<file path="config.mk">
export PLATFORM = asap7
export DESIGN_NAME = riio_pad_loopback_tester
export DESIGN_NICKNAME = d
export VERILOG_FILES = /design/src/rtl/riio_bist_pkg.sv /design/src/rtl/riio_prbs7_gen.sv /design/src/rtl/riio_pad_loopback_tester.sv
export SDC_FILE = /design/constraint.sdc
export NUM_CORES = 1
export LEC_CHECK = 0
export ABC_AREA = 1
export BUFFER_PORTS_ARGS = -buffer_cell BUFx4_ASAP7_75t_R
export CORE_MARGIN = 0.75
export CORE_UTILIZATION = 58
export CORNER = BC
export CTS_BUF_LIST = BUFx8_ASAP7_75t_R BUFx16f_ASAP7_75t_R
export DETAILED_ROUTE_END_ITERATION = 6
export PLACE_DENSITY = 0.81
export SYNTH_ARGS = -nofsm -noshare
export SYNTH_HDL_FRONTEND = slang
export SYNTH_HIERARCHICAL = 1
export SYNTH_MINIMUM_KEEP_SIZE = 0
export SYNTH_SLANG_ARGS = --single-unit
export TNS_END_PERCENT = 10
</file>
<file path="constraint.sdc">
# times in ps, capacitances in fF
create_clock -name clk_i -period 445 [get_ports clk_i]
set_input_delay 89 -clock clk_i [delete_from_list [all_inputs] [get_ports clk_i]]
set_output_delay 89 -clock clk_i [all_outputs]
set_load 1 [all_outputs]
</file>
<file path="src/rtl/riio_bist_pkg.sv">
// Shared FSM encoding and PRBS7 constants for the RIIO pad loopback BIST.
// Declarations only: no latency, no flow control.
package riio_bist_pkg;

  typedef enum logic [1:0] {
    ST_IDLE,
    ST_DRIVE,
    ST_DRAIN,
    ST_DONE
  } bist_state_e;

  localparam logic [6:0] PRBS7_SEED   = 7'h7F;
  localparam int         PRBS7_TAP_HI = 6;
  localparam int         PRBS7_TAP_LO = 5;

  // x^7 + x^6 + 1: shift left, feedback from the two top bits into bit 0
  function automatic logic [6:0] prbs7_next(input logic [6:0] state);
    return {state[5:0], state[PRBS7_TAP_HI] ^ state[PRBS7_TAP_LO]};
  endfunction

endpackage

</file>
<file path="src/rtl/riio_prbs7_gen.sv">
// PRBS7 source: bit_o is the MSB of the current LFSR state; load wins over step.
// Latency: state updates one edge after load_i/step_i; no backpressure.
module riio_prbs7_gen
  import riio_bist_pkg::*;
(
  input  logic clk_i,
  input  logic rst_ni,
  input  logic load_i,
  input  logic step_i,
  output logic bit_o
);

  logic [6:0] r_lfsr;

  always_ff @(posedge clk_i or negedge rst_ni) begin
    if (!rst_ni) begin
      r_lfsr <= PRBS7_SEED;
    end else if (load_i) begin
      r_lfsr <= PRBS7_SEED;
    end else if (step_i) begin
      r_lfsr <= prbs7_next(r_lfsr);
    end
  end

  assign bit_o = r_lfsr[PRBS7_TAP_HI];

endmodule

</file>
<file path="src/rtl/riio_pad_loopback_tester.sv">
// Pad loopback BIST: drives PRBS7 out of the pad, checks the returned stream after a set latency.
// Latency: done_o len+lat+1 cycles after an accepted start; start_i is ignored while busy or in DONE.
module riio_pad_loopback_tester
  import riio_bist_pkg::*;
#(
  parameter  int LEN_W   = 16,
  parameter  int ERR_W   = 16,
  parameter  int LAT_MAX = 7,
  localparam int LAT_W   = $clog2(LAT_MAX + 1)
) (
  input  logic             clk_i,
  input  logic             rst_ni,
  input  logic             start_i,
  input  logic [LEN_W-1:0] len_i,
  input  logic [LAT_W-1:0] lat_i,
  output logic             pad_out_o,
  output logic             pad_oe_o,
  input  logic             pad_in_i,
  output logic             busy_o,
  output logic             done_o,
  output logic             pass_o,
  output logic [ERR_W-1:0] err_cnt_o,
  output logic [LEN_W-1:0] first_err_idx_o
);

  bist_state_e r_state;
  bist_state_e w_state_nxt;

  logic [LEN_W-1:0]   r_len;
  logic [LEN_W-1:0]   r_tx_idx;
  logic [LEN_W-1:0]   r_rx_idx;
  logic [LEN_W-1:0]   r_first_err;
  logic [LAT_W-1:0]   r_lat;
  logic [LAT_W-1:0]   w_lat_clamp;
  logic [LAT_W-1:0]   w_tap;
  logic [ERR_W-1:0]   r_err_cnt;
  logic [ERR_W-1:0]   w_err_cnt_nxt;
  logic [LAT_MAX-1:0] r_exp_dat;
  logic [LAT_MAX-1:0] r_exp_vld;
  logic               r_pad_out;
  logic               r_pad_oe;
  logic               r_busy;
  logic               r_done;
  logic               r_pass;
  logic               w_start;
  logic               w_cmp;
  logic               w_mismatch;
  logic               w_last_tx;
  logic               w_last_rx;
  logic               w_drive_nxt;
  logic               w_prbs_bit;

  // The LFSR sits at the seed whenever not driving, so the first bit is ready on the start edge.
  riio_prbs7_gen u_prbs (
    .clk_i  (clk_i),
    .rst_ni (rst_ni),
    .load_i (~w_drive_nxt),
    .step_i (w_drive_nxt),
    .bit_o  (w_prbs_bit)
  );

  always_comb begin
    w_lat_clamp = lat_i;
    if (lat_i == '0) begin
      w_lat_clamp = LAT_W'(1);
    end else if (int'(lat_i) > LAT_MAX) begin
      w_lat_clamp = LAT_W'(LAT_MAX);
    end
  end

  // r_pad_out/r_pad_oe act as stage 0 of the delay line, so stage index lat-1 is lat cycles old.
  assign w_start     = (r_state == ST_IDLE) && start_i;
  assign w_tap       = r_lat - LAT_W'(1);
  assign w_cmp       = r_exp_vld[w_tap];
  assign w_mismatch  = w_cmp && (pad_in_i != r_exp_dat[w_tap]);
  assign w_last_tx   = (r_tx_idx == r_len - LEN_W'(1));
  assign w_last_rx   = (r_rx_idx == r_len - LEN_W'(1));
  assign w_drive_nxt = (w_state_nxt == ST_DRIVE);

  always_ff @(posedge clk_i or negedge rst_ni) begin
    if (!rst_ni) begin
      r_state <= ST_IDLE;
    end else begin
      r_state <= w_state_nxt;
    end
  end

  always_comb begin
    w_state_nxt = r_state;
    unique case (r_state)
      ST_IDLE: begin
        if (start_i) begin
          w_state_nxt = (len_i != '0) ? ST_DRIVE : ST_DONE;
        end
      end
      ST_DRIVE: begin
        if (w_last_tx) begin
          w_state_nxt = ST_DRAIN;
        end
      end
      ST_DRAIN: begin
        if (w_cmp && w_last_rx) begin
          w_state_nxt = ST_DONE;
        end
      end
      ST_DONE: begin
        w_state_nxt = ST_IDLE;
      end
      default: begin
        w_state_nxt = ST_IDLE;
      end
    endcase
  end

  always_comb begin
    w_err_cnt_nxt = r_err_cnt;
    if (w_mismatch && !(&r_err_cnt)) begin
      w_err_cnt_nxt = r_err_cnt + ERR_W'(1);
    end
  end

  always_ff @(posedge clk_i or negedge rst_ni) begin
    if (!rst_ni) begin
      r_pad_out   <= 1'b0;
      r_pad_oe    <= 1'b0;
      r_busy      <= 1'b0;
      r_done      <= 1'b0;
      r_pass      <= 1'b0;
      r_len       <= '0;
      r_lat       <= LAT_W'(1);
      r_tx_idx    <= '0;
      r_rx_idx    <= '0;
      r_err_cnt   <= '0;
      r_first_err <= '1;
      r_exp_dat   <= '0;
      r_exp_vld   <= '0;
    end else begin
      r_pad_oe  <= w_drive_nxt;
      r_pad_out <= w_drive_nxt & w_prbs_bit;
      r_busy    <= (w_state_nxt == ST_DRIVE) || (w_state_nxt == ST_DRAIN);
      r_done    <= (w_state_nxt == ST_DONE);
      r_exp_dat <= {r_exp_dat[LAT_MAX-2:0], r_pad_out};
      r_exp_vld <= {r_exp_vld[LAT_MAX-2:0], r_pad_oe};
      if (w_start) begin
        r_len       <= len_i;
        r_lat       <= w_lat_clamp;
        r_tx_idx    <= '0;
        r_rx_idx    <= '0;
        r_err_cnt   <= '0;
        r_first_err <= '1;
        r_pass      <= (len_i == '0);
        r_exp_vld   <= '0;
      end else begin
        if (r_state == ST_DRIVE) begin
          r_tx_idx <= r_tx_idx + LEN_W'(1);
        end
        if (w_cmp) begin
          r_rx_idx <= r_rx_idx + LEN_W'(1);
        end
        r_err_cnt <= w_err_cnt_nxt;
        // A saturated counter never returns to zero, so zero still means "no error seen yet".
        if (w_mismatch && (r_err_cnt == '0)) begin
          r_first_err <= r_rx_idx;
        end
        if ((r_state == ST_DRAIN) && (w_state_nxt == ST_DONE)) begin
          r_pass <= (w_err_cnt_nxt == '0);
        end
      end
    end
  end

  assign pad_out_o       = r_pad_out;
  assign pad_oe_o        = r_pad_oe;
  assign busy_o          = r_busy;
  assign done_o          = r_done;
  assign pass_o          = r_pass;
  assign err_cnt_o       = r_err_cnt;
  assign first_err_idx_o = r_first_err;

endmodule
</file>
==> impl_metrics.json, run 1 <==
{
  "synth_flop_cell": "DFFASRHQNx1",
  "clock_sinks": 111,
  "ys_seq_area_share_pct": 41.09,
  "hold_violations": 0,
  "fin_cells": 1021,
  "overflow": 0,
  "crit_arrival_ps": 404,
  "antennaDiodeCount": 0,
  "synth_commonest_cells": "121 x INVx1, 111 x DFFASRHQNx1, 99 x NOR2x1",
  "grt.m2_usage_pct": 24.16,
  "synth-async-reset-ratio_pct": 100.0,
  "portBuffers": 59,
  "grt_pass1_vias": 6276,
  "relSlewSlack_pct": 28.99,
  "die_w_microns": 14.79,
  "tns_ps": 0,
  "core_area_sq_um": 171.5,
  "ys_warn_count": 33,
  "wirelength_mm": 1.780,
  "seq_area_sq_um": 42.08,
  "rows": 48,
  "cp.required_ps": 474,
  "num-fill-cells": 946,
  "clock_skew_ps": 4.039,
  "syn-cell-area_sq_um": 102.4,
  "yosys.cell_types.count": 42,
  "syn_avg_cell_area_sq_um": 0.1351,
  "clk_pin_slew_worst_paths_ps": 15,
  "cts_buffer_depth": 2,
  "finalCritPeriodShare_pct": 84.29,
  "synth-seq-cells": 111,
  "vdd_ir_drop_max_mv": 2.227,
  "wire_per_inst_microns": 1.743,
  "die_h_microns": 14.79,
  "vias": 6740,
  "use_m4_pct": 2.594,
  "worstSetupEndpointType": "flip-flop",
  "hold_depth": 1,
  "max_cap_violations": 0,
  "worstRegToRegCells": 15,
  "dp_hpwl_mm": 1.352,
  "cts_buffers": 9,
  "cts_root_buf": "BUFx8",
  "cp-start-kind": "flip-flop",
  "fmax_ghz": 2.666,
  "syn2layout_area_growth_pct": 14.01,
  "worstSkewPairLatency_ps": 45,
  "synth_top_area_share_pct": 41.09,
  "period_minus_slack_ps": 375.1,
  "cts_resized": 0,
  "crit_fanout": 9,
  "multi_input_comb_area_sq_um": 52.27,
  "post-synth-top-count-cell": "INVx1",
  "die_area_sq_um": 218.6,
  "grt_most_used_layer": "M2",
  "htreeDepth": 3,
  "place_congestion": 0.5439,
  "yosysTopAreaCell": "DFFASRHQNx1",
  "fin_nets": 944,
  "drt_iter0_markers": 183,
  "io-pin-count": 60,
  "grt_usage_pct": 10.69,
  "cts-hold-fix-buffers": 0,
  "drive_gt1_share_pct": 21.73,
  "leakage_nw": 67.76,
  "synthTopCellsByArea": "DFFASRHQNx1 41%, NOR2x1 8.5%, NAND2x1 7.1%, INVx1 5.2%, XOR2x2 4.7%",
  "power_density_nw_per_um2": 5975,
  "grt_max_degree": 85,
  "drv_slew": 0,
  "crit_type": "flip-flop to flip-flop",
  "drtPass1Iterations": 3,
  "status": "finished, final reports clean",
  "hp-class": "flip-flop to flip-flop",
  "vias_per_cell": 6.601,
  "cts_tree": "done",
  "dp_cells": 1006,
  "worst_slew_pin_slew_ps": 227.2,
  "rsz0062_at_grt": "false",
  "postCtsSetupRepairBufs": 0,
  "remaining_drc_errors": 0,
  "use_m3_pct": 22.84,
  "grt_pass1_wl_mm": 2.965,
  "synthCells": 758,
  "setup_viol": 0,
  "start_util_pct": 59.72,
  "postRouteAntennaNets": 0
}
worst paths after layout:
| kind | end | from | slack [ps] |
|---|---|---|---|
| setup / recovery | u_prbs/r_lfsr[4]$_DFFE_PN1P_ | r_lat[1]$_DFFE_PN0P_ | 70 |
| hold / removal | r_exp_dat[0]$_DFF_PN0_ | pad_out_o$_DFF_PN0_ | 33 |
| setup reg to reg | u_prbs/r_lfsr[4]$_DFFE_PN1P_ | r_lat[1]$_DFFE_PN0P_ | 70 |
| hold reg to reg | r_exp_dat[0]$_DFF_PN0_ | pad_out_o$_DFF_PN0_ | 33 |
| max in group asynchronous | u_prbs/r_lfsr[1]$_DFFE_PN1P_ | rst_ni | 269 |
| min in group asynchronous | r_rx_idx[10]$_DFFE_PN0P_ | rst_ni | 74 |
power breakdown:
group | internal [mW] | switching (mW) | total [mW]
Clock | 0.118 | 0.129 | 0.247
Combinational | 0.0606 | 0.0809 | 0.142
Sequential | 0.293 | 0.0159 | 0.309
Total | 0.471 | 0.226 | 0.698
critical path: stages (launching register included):
cell and delay [ps]:
DFFASRHQNx1 79, NAND2x2 32, XOR2x2 37, AOI21x1 12
NOR2x2 16, INVx4 11, AND3x1 15, NAND2x1 9
NOR3x1 11, AOI21x1 16, OAI21x1 26, NAND2x2 27
INVx2 27, INVx6 12, NOR2x2 11, AOI22x1 13
cell families (layout without fill, tap and decap cells):
family                 Yosys count  count (layout)  synth area share (%)
buffers and inverters          152             210                 7.789
AO/OA/AOI/OAI                  157             157                 16.46
XOR/XNOR                        37              37                 5.824
flip-flops                     111             111                 41.09
AND/OR/NAND/NOR                299             299                 28.75
other                            2             111               0.08543
layer usage:
layer	share of wire, %	vias to the layer above	wire, microns
M1	-	2628	-
M2	36	3720	635
M3	54	349	959
M4	8.5	43	152
M5	1.9	0	33
M6	0	0	0
M7	0	-	0
area by class of cell:
class | instances | share of cell area (%)
clock buffers | 11 | 1.649
clock inverters | 4 | 0.2997
inverters | 133 | 5.245
multi-input cells | 493 | 44.77
flip-flops and latches | 111 | 36.04
well taps | 96 | 2.398
tie cells | 111 | 4.159
repair buffers | 62 | 5.433
through the flow:
stage / area, sq um / util [%] / hold slack [ps] / total power [mW] / worst slack [ps]
floorplan: 107.2 / - / 34.28 / 0.4086 / 122.6
global placement: 114.5 / 66.76 / 34.80 / 0.4571 / 80.54
detailed placement: 114.5 / 66.76 / 34.90 / 0.4581 / 75.20
CTS: 116.7 / 68.09 / 33.58 / 0.7009 / 72.87
global route: 116.7 / 68.09 / 34.52 / 0.7204 / 53.75
finish: 116.7 / 68.09 / 33.14 / 0.6975 / 69.92
layout by cell type, fill, tap and decap left out, drive strengths merged:
| master | count |
|---|---|
| AND3 | 30 |
| TIEHI | 111 |
| DFFASRHQN | 111 |
| AOI22 | 5 |
| AND4 | 5 |
| OR4 | 9 |
| AOI21 | 21 |
| AND2 | 23 |
| NOR2 | 103 |
| AND5 | 4 |
| AO32 | 13 |
| OA21 | 26 |
| OA211 | 1 |
| OR5 | 1 |
| NOR3 | 12 |
| OAI21 | 38 |
| OAI22 | 1 |
| XNOR2 | 6 |
| AOI211 | 1 |
| BUF | 73 |
| OA22 | 1 |
| AO21 | 50 |
| XOR2 | 31 |
| NAND3 | 17 |
| NAND2 | 90 |
| OR2 | 5 |
| INV | 137 |
flip-flops by register name, summed over array words and instances, names as in the netlist, 2 cells and up:
| register | count |
|---|---|
| r_rx_idx | 16 |
| r_exp_vld | 7 |
| err_cnt_o | 16 |
| r_len | 16 |
| u_prbs/r_lfsr | 7 |
| r_exp_dat | 7 |
| r_lat | 3 |
| r_tx_idx | 16 |
| first_err_idx_o | 16 |
| r_state | 2 |
(Power assumes the default switching activity.)
==> run 2, diff against run 1 <==
==> constraint.sdc (replaced) <==
# times in ps, capacitances in fF
create_clock -name clk_i -period 351 [get_ports clk_i]
set_input_delay 70.2 -clock clk_i [delete_from_list [all_inputs] [get_ports clk_i]]
set_output_delay 70.2 -clock clk_i [all_outputs]
set_load 1 [all_outputs]
==> impl_metrics.json, run 2 (synthesis gave the netlist of run 1 again) <==
{
  "crit_buf_inv": 2,
  "worstSetupEndpointType": "flip-flop",
  "start_util_pct": 59.72,
  "crit_type": "flip-flop to flip-flop",
  "dpl_cell_area_sq_um": 115.2,
  "finalCritPeriodShare_pct": 96.19,
  "drtPass1Iterations": 4,
  "rsz0062_at_grt": "false",
  "drv_slew": 0,
  "place_congestion": 0.5713,
  "pre_cts_ws_ps": 13.23,
  "core_area_sq_um": 171.5,
  "die_area_sq_um": 218.6,
  "htreeDepth": 3,
  "antennaDiodeCount": 0,
  "clock_skew_ps": 3.883,
  "overflow": 0,
  "status": "finished, final reports clean",
  "cts_root_buf": "BUFx8",
  "drt_iter0_markers": 99,
  "cp_cell_sequence": "AND2x4 > AND3x4 > NAND2x2 > NOR2x1 > XOR2x2 > XOR2x2 > NAND3x1 > NOR2x1 > AOI21x1 > OAI21x1 > NAND2x2 > INVx3 > INVx6 > NOR2x2 > AOI22x1",
  "holdWs_ps": 34.39,
  "syn2layout_area_growth_pct": 14.91,
  "slowest_delay_ps": 53,
  "hp-class": "flip-flop to flip-flop",
  "cts_buffer_depth": 2,
  "slowest_stage": "DFFASRHQNx1",
  "dp_hpwl_mm": 1.415,
  "final_common_cell": "INVx1",
  "p_sw_share_pct": 32.65,
  "cp-start-kind": "flip-flop",
  "fin_nets": 954,
  "tns_ps": 0,
  "p_sw_mw": 0.2899,
  "leakage_nw": 68.86,
  "grt_max_degree": 77,
  "m2_length_microns": 635,
  "crit_arrival_ps": 366,
  "crit_fanout": 9,
  "vias_per_cell": 6.653,
  "cp.required_ps": 380,
  "drive_gt1_share_pct": 22.54,
  "worst_slew_pin_slew_ps": 176.7,
  "remaining_drc_errors": 0,
  "worstSkewPairLatency_ps": 44,
  "routed.top_layer": "M5",
  "wl_m3_microns": 988,
  "layout_common_cells": "122 x INVx1, 111 x DFFASRHQNx1, 111 x TIEHIx1, 99 x NOR2x1, 83 x NAND2x1",
  "cts_tree": "done",
  "vdd_ir_drop_max_mv": 3.660,
  "hold_violations": 0,
  "vias": 6866,
  "die_h_microns": 14.79,
  "grt_usage_pct": 10.87,
  "grt_pass1_vias": 6392,
  "setup_viol": 0,
  "clk_pin_slew_worst_paths_ps": 17,
  "p_clk_share_pct": 35.4,
  "postRouteAntennaNets": 0,
  "cts_buffers": 9,
  "fin_area_sq_um": 117.7,
  "portBuffers": 59,
  "wire_per_inst_microns": 1.765,
  "period_minus_slack_ps": 337.6,
  "fmax_ghz": 2.962,
  "p_int_mw": 0.5979,
  "crit_family": "simple AND/OR/NAND/NOR gates",
  "setup_ws_ps": 13.39,
  "clock_sinks": 111,
  "relSlewSlack_pct": 44.78,
  "max_cap_violations": 0,
  "dp_cells": 1014,
  "rows": 48,
  "wirelength_mm": 1.821,
  "die_w_microns": 14.79,
  "power_density_nw_per_um2": 7546,
  "seqPwrFrac_pct": 44.1,
  "route.m4.wl_microns": 160,
  "share_comb_of_total_power_pct": 20.5,
  "io-pin-count": 60,
  "fin_cells": 1032,
  "grt_pass1_wl_mm": 3.022,
  "cts-hold-fix-buffers": 0
}
## run 2: cell type report
cell class | instances | area [sq um]
fillers | 905 | 53.80
multi-input cells | 493 | 52.27
flip-flops and latches | 111 | 42.08
repair buffers | 72 | 7.217
inverters | 133 | 6.138
tie cells | 111 | 4.855
well taps | 96 | 2.799
clock buffers | 11 | 1.925
clock inverters | 5 | 0.3791
## run 2: timing repair
item,in CTS,in global routing
setup endpoints to repair,0,3
setup buffers,0,2
resized for setup,0,1
## run 2: through the flow
step	power [mW]	utilization [%]
floorplan	0.5180	-
global placement	0.5802	67.17
detailed placement	0.5815	67.17
CTS	0.8902	68.51
global route	0.9129	68.62
finish	0.8879	68.62
## run 2: path summary, 6_finish.rpt
check                                      from                            to  slack, ps  depth (start not counted)
max                        r_len[0]$_DFFE_PN0P_  u_prbs/r_lfsr[4]$_DFFE_PN1P_         13                         15
min                         pad_out_o$_DFF_PN0_        r_exp_dat[0]$_DFF_PN0_         34                          1
max reg2reg                r_len[0]$_DFFE_PN0P_  u_prbs/r_lfsr[4]$_DFFE_PN1P_         13                         15
min reg2reg                 pad_out_o$_DFF_PN0_        r_exp_dat[0]$_DFF_PN0_         34                          1
max in group asynchronous                rst_ni       err_cnt_o[10]$_DFF_PN0_        218                          2
min in group asynchronous                rst_ni      r_rx_idx[11]$_DFFE_PN0P_         52                          1
## run 2: per-layer routing
layer	vias up	track usage [%]
M1	2650	-
M2	3828	23.78
M3	349	24.20
M4	39	2.557
M5	0	2.126
M6	0	0
M7	-	0
## run 2: power groups by stage
stage	Combinational (mW)	Sequential, mW	Clock (mW)
floorplan	0.120	0.398	0
global placement	0.180	0.400	0
detailed placement	0.181	0.401	0
CTS	0.182	0.392	0.317
global route	0.191	0.393	0.329
finish	0.182	0.392	0.314
==> run 3, diff against run 2 <==
--- a/config.mk
+++ b/config.mk
@@ -5,8 +5,8 @@
 export SDC_FILE = /design/constraint.sdc
 export NUM_CORES = 1
 export LEC_CHECK = 0
-export ABC_AREA = 1
 export BUFFER_PORTS_ARGS = -buffer_cell BUFx4_ASAP7_75t_R
+export CAP_MARGIN = 0
 export CORE_MARGIN = 0.75
 export CORE_UTILIZATION = 58
 export CORNER = BC
==> impl_metrics.json, run 3 <==
{
  "multi_input_comb_area_sq_um": 46.86,
  "final_util_pct": 68.33,
  "worstHoldStart": "r_exp_dat[3]$_DFF_PN0_",
  "io-pin-count": 60,
  "synth_top_area_share_pct": 43.93,
  "grt_pass1_wl_mm": 2.842,
  "num-fill-cells": 830,
  "grt.m2_usage_pct": 25.15,
  "grt_pass1_vias": 6032,
  "hold_depth": 1,
  "tns_ps": 0,
  "cp-start-kind": "flip-flop",
  "p_int_mw": 0.6016,
  "synthTopCellsByArea": "DFFASRHQNx1 44%, XNOR2x2 6.9%, AO21x1 6.8%, AND3x1 3.7%, NAND2x1 3.7%",
  "crit_type": "flip-flop to flip-flop",
  "remaining_drc_errors": 0,
  "start_util_pct": 58.97,
  "drt_iter0_markers": 221,
  "status": "finished, final reports clean",
  "die_w_microns": 14.35,
  "clk_pin_slew_worst_paths_ps": 15,
  "cts_tree": "done",
  "ys_warn_count": 33,
  "layout_common_cells": "111 x DFFASRHQNx1, 111 x TIEHIx1, 78 x INVx1, 74 x AO21x1, 59 x BUFx4",
  "worstSetupEndpointType": "flip-flop",
  "worstReg2RegStart": "r_len[3]$_DFFE_PN0P_",
  "yosysTopAreaCell": "DFFASRHQNx1",
  "use_m4_pct": 2.102,
  "syn-cell-area_sq_um": 95.78,
  "fin_nets": 863,
  "fmax_ghz": 2.904,
  "rsz0062_at_grt": "false",
  "finalCritPeriodShare_pct": 98.12,
  "r2r_slack_ps": 7,
  "share_comb_of_total_power_pct": 23.9,
  "synth-seq-cells": 111,
  "p_sw_share_pct": 32.27,
  "use_m3_pct": 21.26,
  "pre_cts_ws_ps": 1.087,
  "core_area_sq_um": 162.4,
  "postRouteAntennaNets": 0,
  "slowest_delay_ps": 54,
  "cp_cell_sequence": "AND5x2 > AND5x1 > XNOR2x2 > XNOR2x2 > OR4x1 > OR5x1 > AO21x1 > AND2x2 > INVx2 > AO21x2",
  "cts_buffer_depth": 2,
  "leakage_nw": 65.11,
  "cts_root_buf": "BUFx8",
  "portBuffers": 59,
  "synthCells": 670,
  "dp_cells": 923,
  "drtPass1Iterations": 3,
  "setup_ws_ps": 6.589,
  "antennaDiodeCount": 0,
  "grt_most_used_layer": "M2",
  "cp.required_ps": 380,
  "seq_area_sq_um": 42.08,
  "slowest_stage": "DFFASRHQNx1",
  "die_h_microns": 14.35,
  "ys_seq_area_share_pct": 43.93,
  "vias": 6524,
  "setup_viol": 0,
  "dp_hpwl_mm": 1.331,
  "crit_fanout": 10,
  "clock_skew_ps": 3.190,
  "grt_max_degree": 56,
  "synth_flop_cell": "DFFASRHQNx1",
  "max_cap_violations": 0,
  "hp-class": "flip-flop to flip-flop",
  "seqPwrFrac_pct": 41.1,
  "place_congestion": 0.6065,
  "die_area_sq_um": 205.9,
  "regToRegEndpoint": "u_prbs/r_lfsr[0]$_DFFE_PN1P_",
  "worstSkewPairLatency_ps": 43,
  "worstRegToRegCells": 10,
  "vdd_ir_drop_max_mv": 3.154,
  "power_density_nw_per_um2": 8005,
  "drive_gt1_share_pct": 29.82,
  "hold_end": "r_exp_dat[4]$_DFF_PN0_",
  "crit_arrival_ps": 374,
  "grt_usage_pct": 10.50,
  "syn_avg_cell_area_sq_um": 0.1429,
  "relSlewSlack_pct": 63.47,
  "synth-async-reset-ratio_pct": 100.0,
  "drv_slew": 0,
  "htreeDepth": 3,
  "wirelength_mm": 1.739,
  "synth_commonest_cells": "111 x DFFASRHQNx1, 78 x INVx1, 74 x AO21x1",
  "syn2layout_area_growth_pct": 15.86,
  "crit_path_frequent_cell": "XNOR2x2",
  "post-synth-top-count-cell": "DFFASRHQNx1",
  "yosys.cell_types.count": 40,
  "rows": 47,
  "period_minus_slack_ps": 344.4,
  "overflow": 0,
  "vias_per_cell": 6.948,
  "wire_per_inst_microns": 1.852,
  "worst_slew_pin_slew_ps": 116.9,
  "p_sw_mw": 0.2867,
  "fin_cells": 939,
  "clock_sinks": 111,
  "hold_violations": 0,
  "cts_buffers": 9,
  "p_clk_share_pct": 35.1
}
[run 3: cell families after synthesis]
group,count (synthesis),share of synthesized area [%]
xor+xnor,60,10.08
buf+inv,116,7.048
compound gates,138,14.69
other cells,2,0.09134
flops,111,43.93
simple gates,243,24.16
[run 3: cell type report]
type                            count  area share, %
Timing Repair Buffer               86          7.660
Sequential cell                   111          37.92
Clock inverter                      5         0.3416
Tap cell                           94          2.470
Tie cell                          111          4.375
Inverter                           80          3.272
Multi-Input combinational cell    441          42.23
Clock buffer                       11          1.734
[run 3: power groups by stage]
stage	sequential, mW	combinational [mW]	clock, mW
floorplan	0.368	0.147	0
finish	0.365	0.212	0.312
global route	0.366	0.222	0.327
detailed placement	0.373	0.210	0
CTS	0.365	0.211	0.314
global placement	0.372	0.209	0
[run 3: worst max-delay path by stage]
stage                                     from                           end  slack [ps]  depth (start not counted)
after floorplan           r_len[4]$_DFFE_PN0P_  u_prbs/r_lfsr[0]$_DFFE_PN1P_          14                         12
after global placement    r_len[3]$_DFFE_PN0P_  u_prbs/r_lfsr[4]$_DFFE_PN1P_           7                         10
after detailed placement  r_len[3]$_DFFE_PN0P_  u_prbs/r_lfsr[1]$_DFFE_PN1P_           1                         10
after CTS                 r_len[3]$_DFFE_PN0P_  u_prbs/r_lfsr[1]$_DFFE_PN1P_           8                         10
after global routing      r_len[3]$_DFFE_PN0P_  u_prbs/r_lfsr[0]$_DFFE_PN1P_           2                         10
final                     r_len[3]$_DFFE_PN0P_  u_prbs/r_lfsr[0]$_DFFE_PN1P_           7                         10
[run 3: worst max-delay path: cells and delay by family, from the launching register on]
family                 cells  cell delay [ps]
AO/OA/AOI/OAI              2               37
AND/OR/NAND/NOR            5              164
XOR/XNOR                   2               52
buffers and inverters      1               21
flip-flops                 1               54
[run 3: per-layer routing]
layer,share of wire (%),up-vias,wire [microns]
M1,-,2458,-
M2,37,3615,651
M3,50,416,866
M4,10,35,181
M5,2.3,0,40
M6,0,0,0
M7,0,-,0
[run 3: what timing repair did]
action / in CTS / in global routing
hold buffers: 0 / 0
setup endpoints to repair: 7 / 0
hold endpoints to repair: 0 / 0
setup buffers: 0 / 0
gates resized for setup: 1 / 0
[run 3: through the flow]
| step | hold WS (ps) | cell area [sq um] | total power, mW |
|---|---|---|---|
| global route | 34.66 | 111.0 | 0.9153 |
| CTS | 31.78 | 111.0 | 0.8892 |
| floorplan | 32.10 | 100.5 | 0.5150 |
| detailed placement | 33.33 | 108.7 | 0.5833 |
| finish | 31.86 | 111.0 | 0.8883 |
| global placement | 32.57 | 108.7 | 0.5810 |
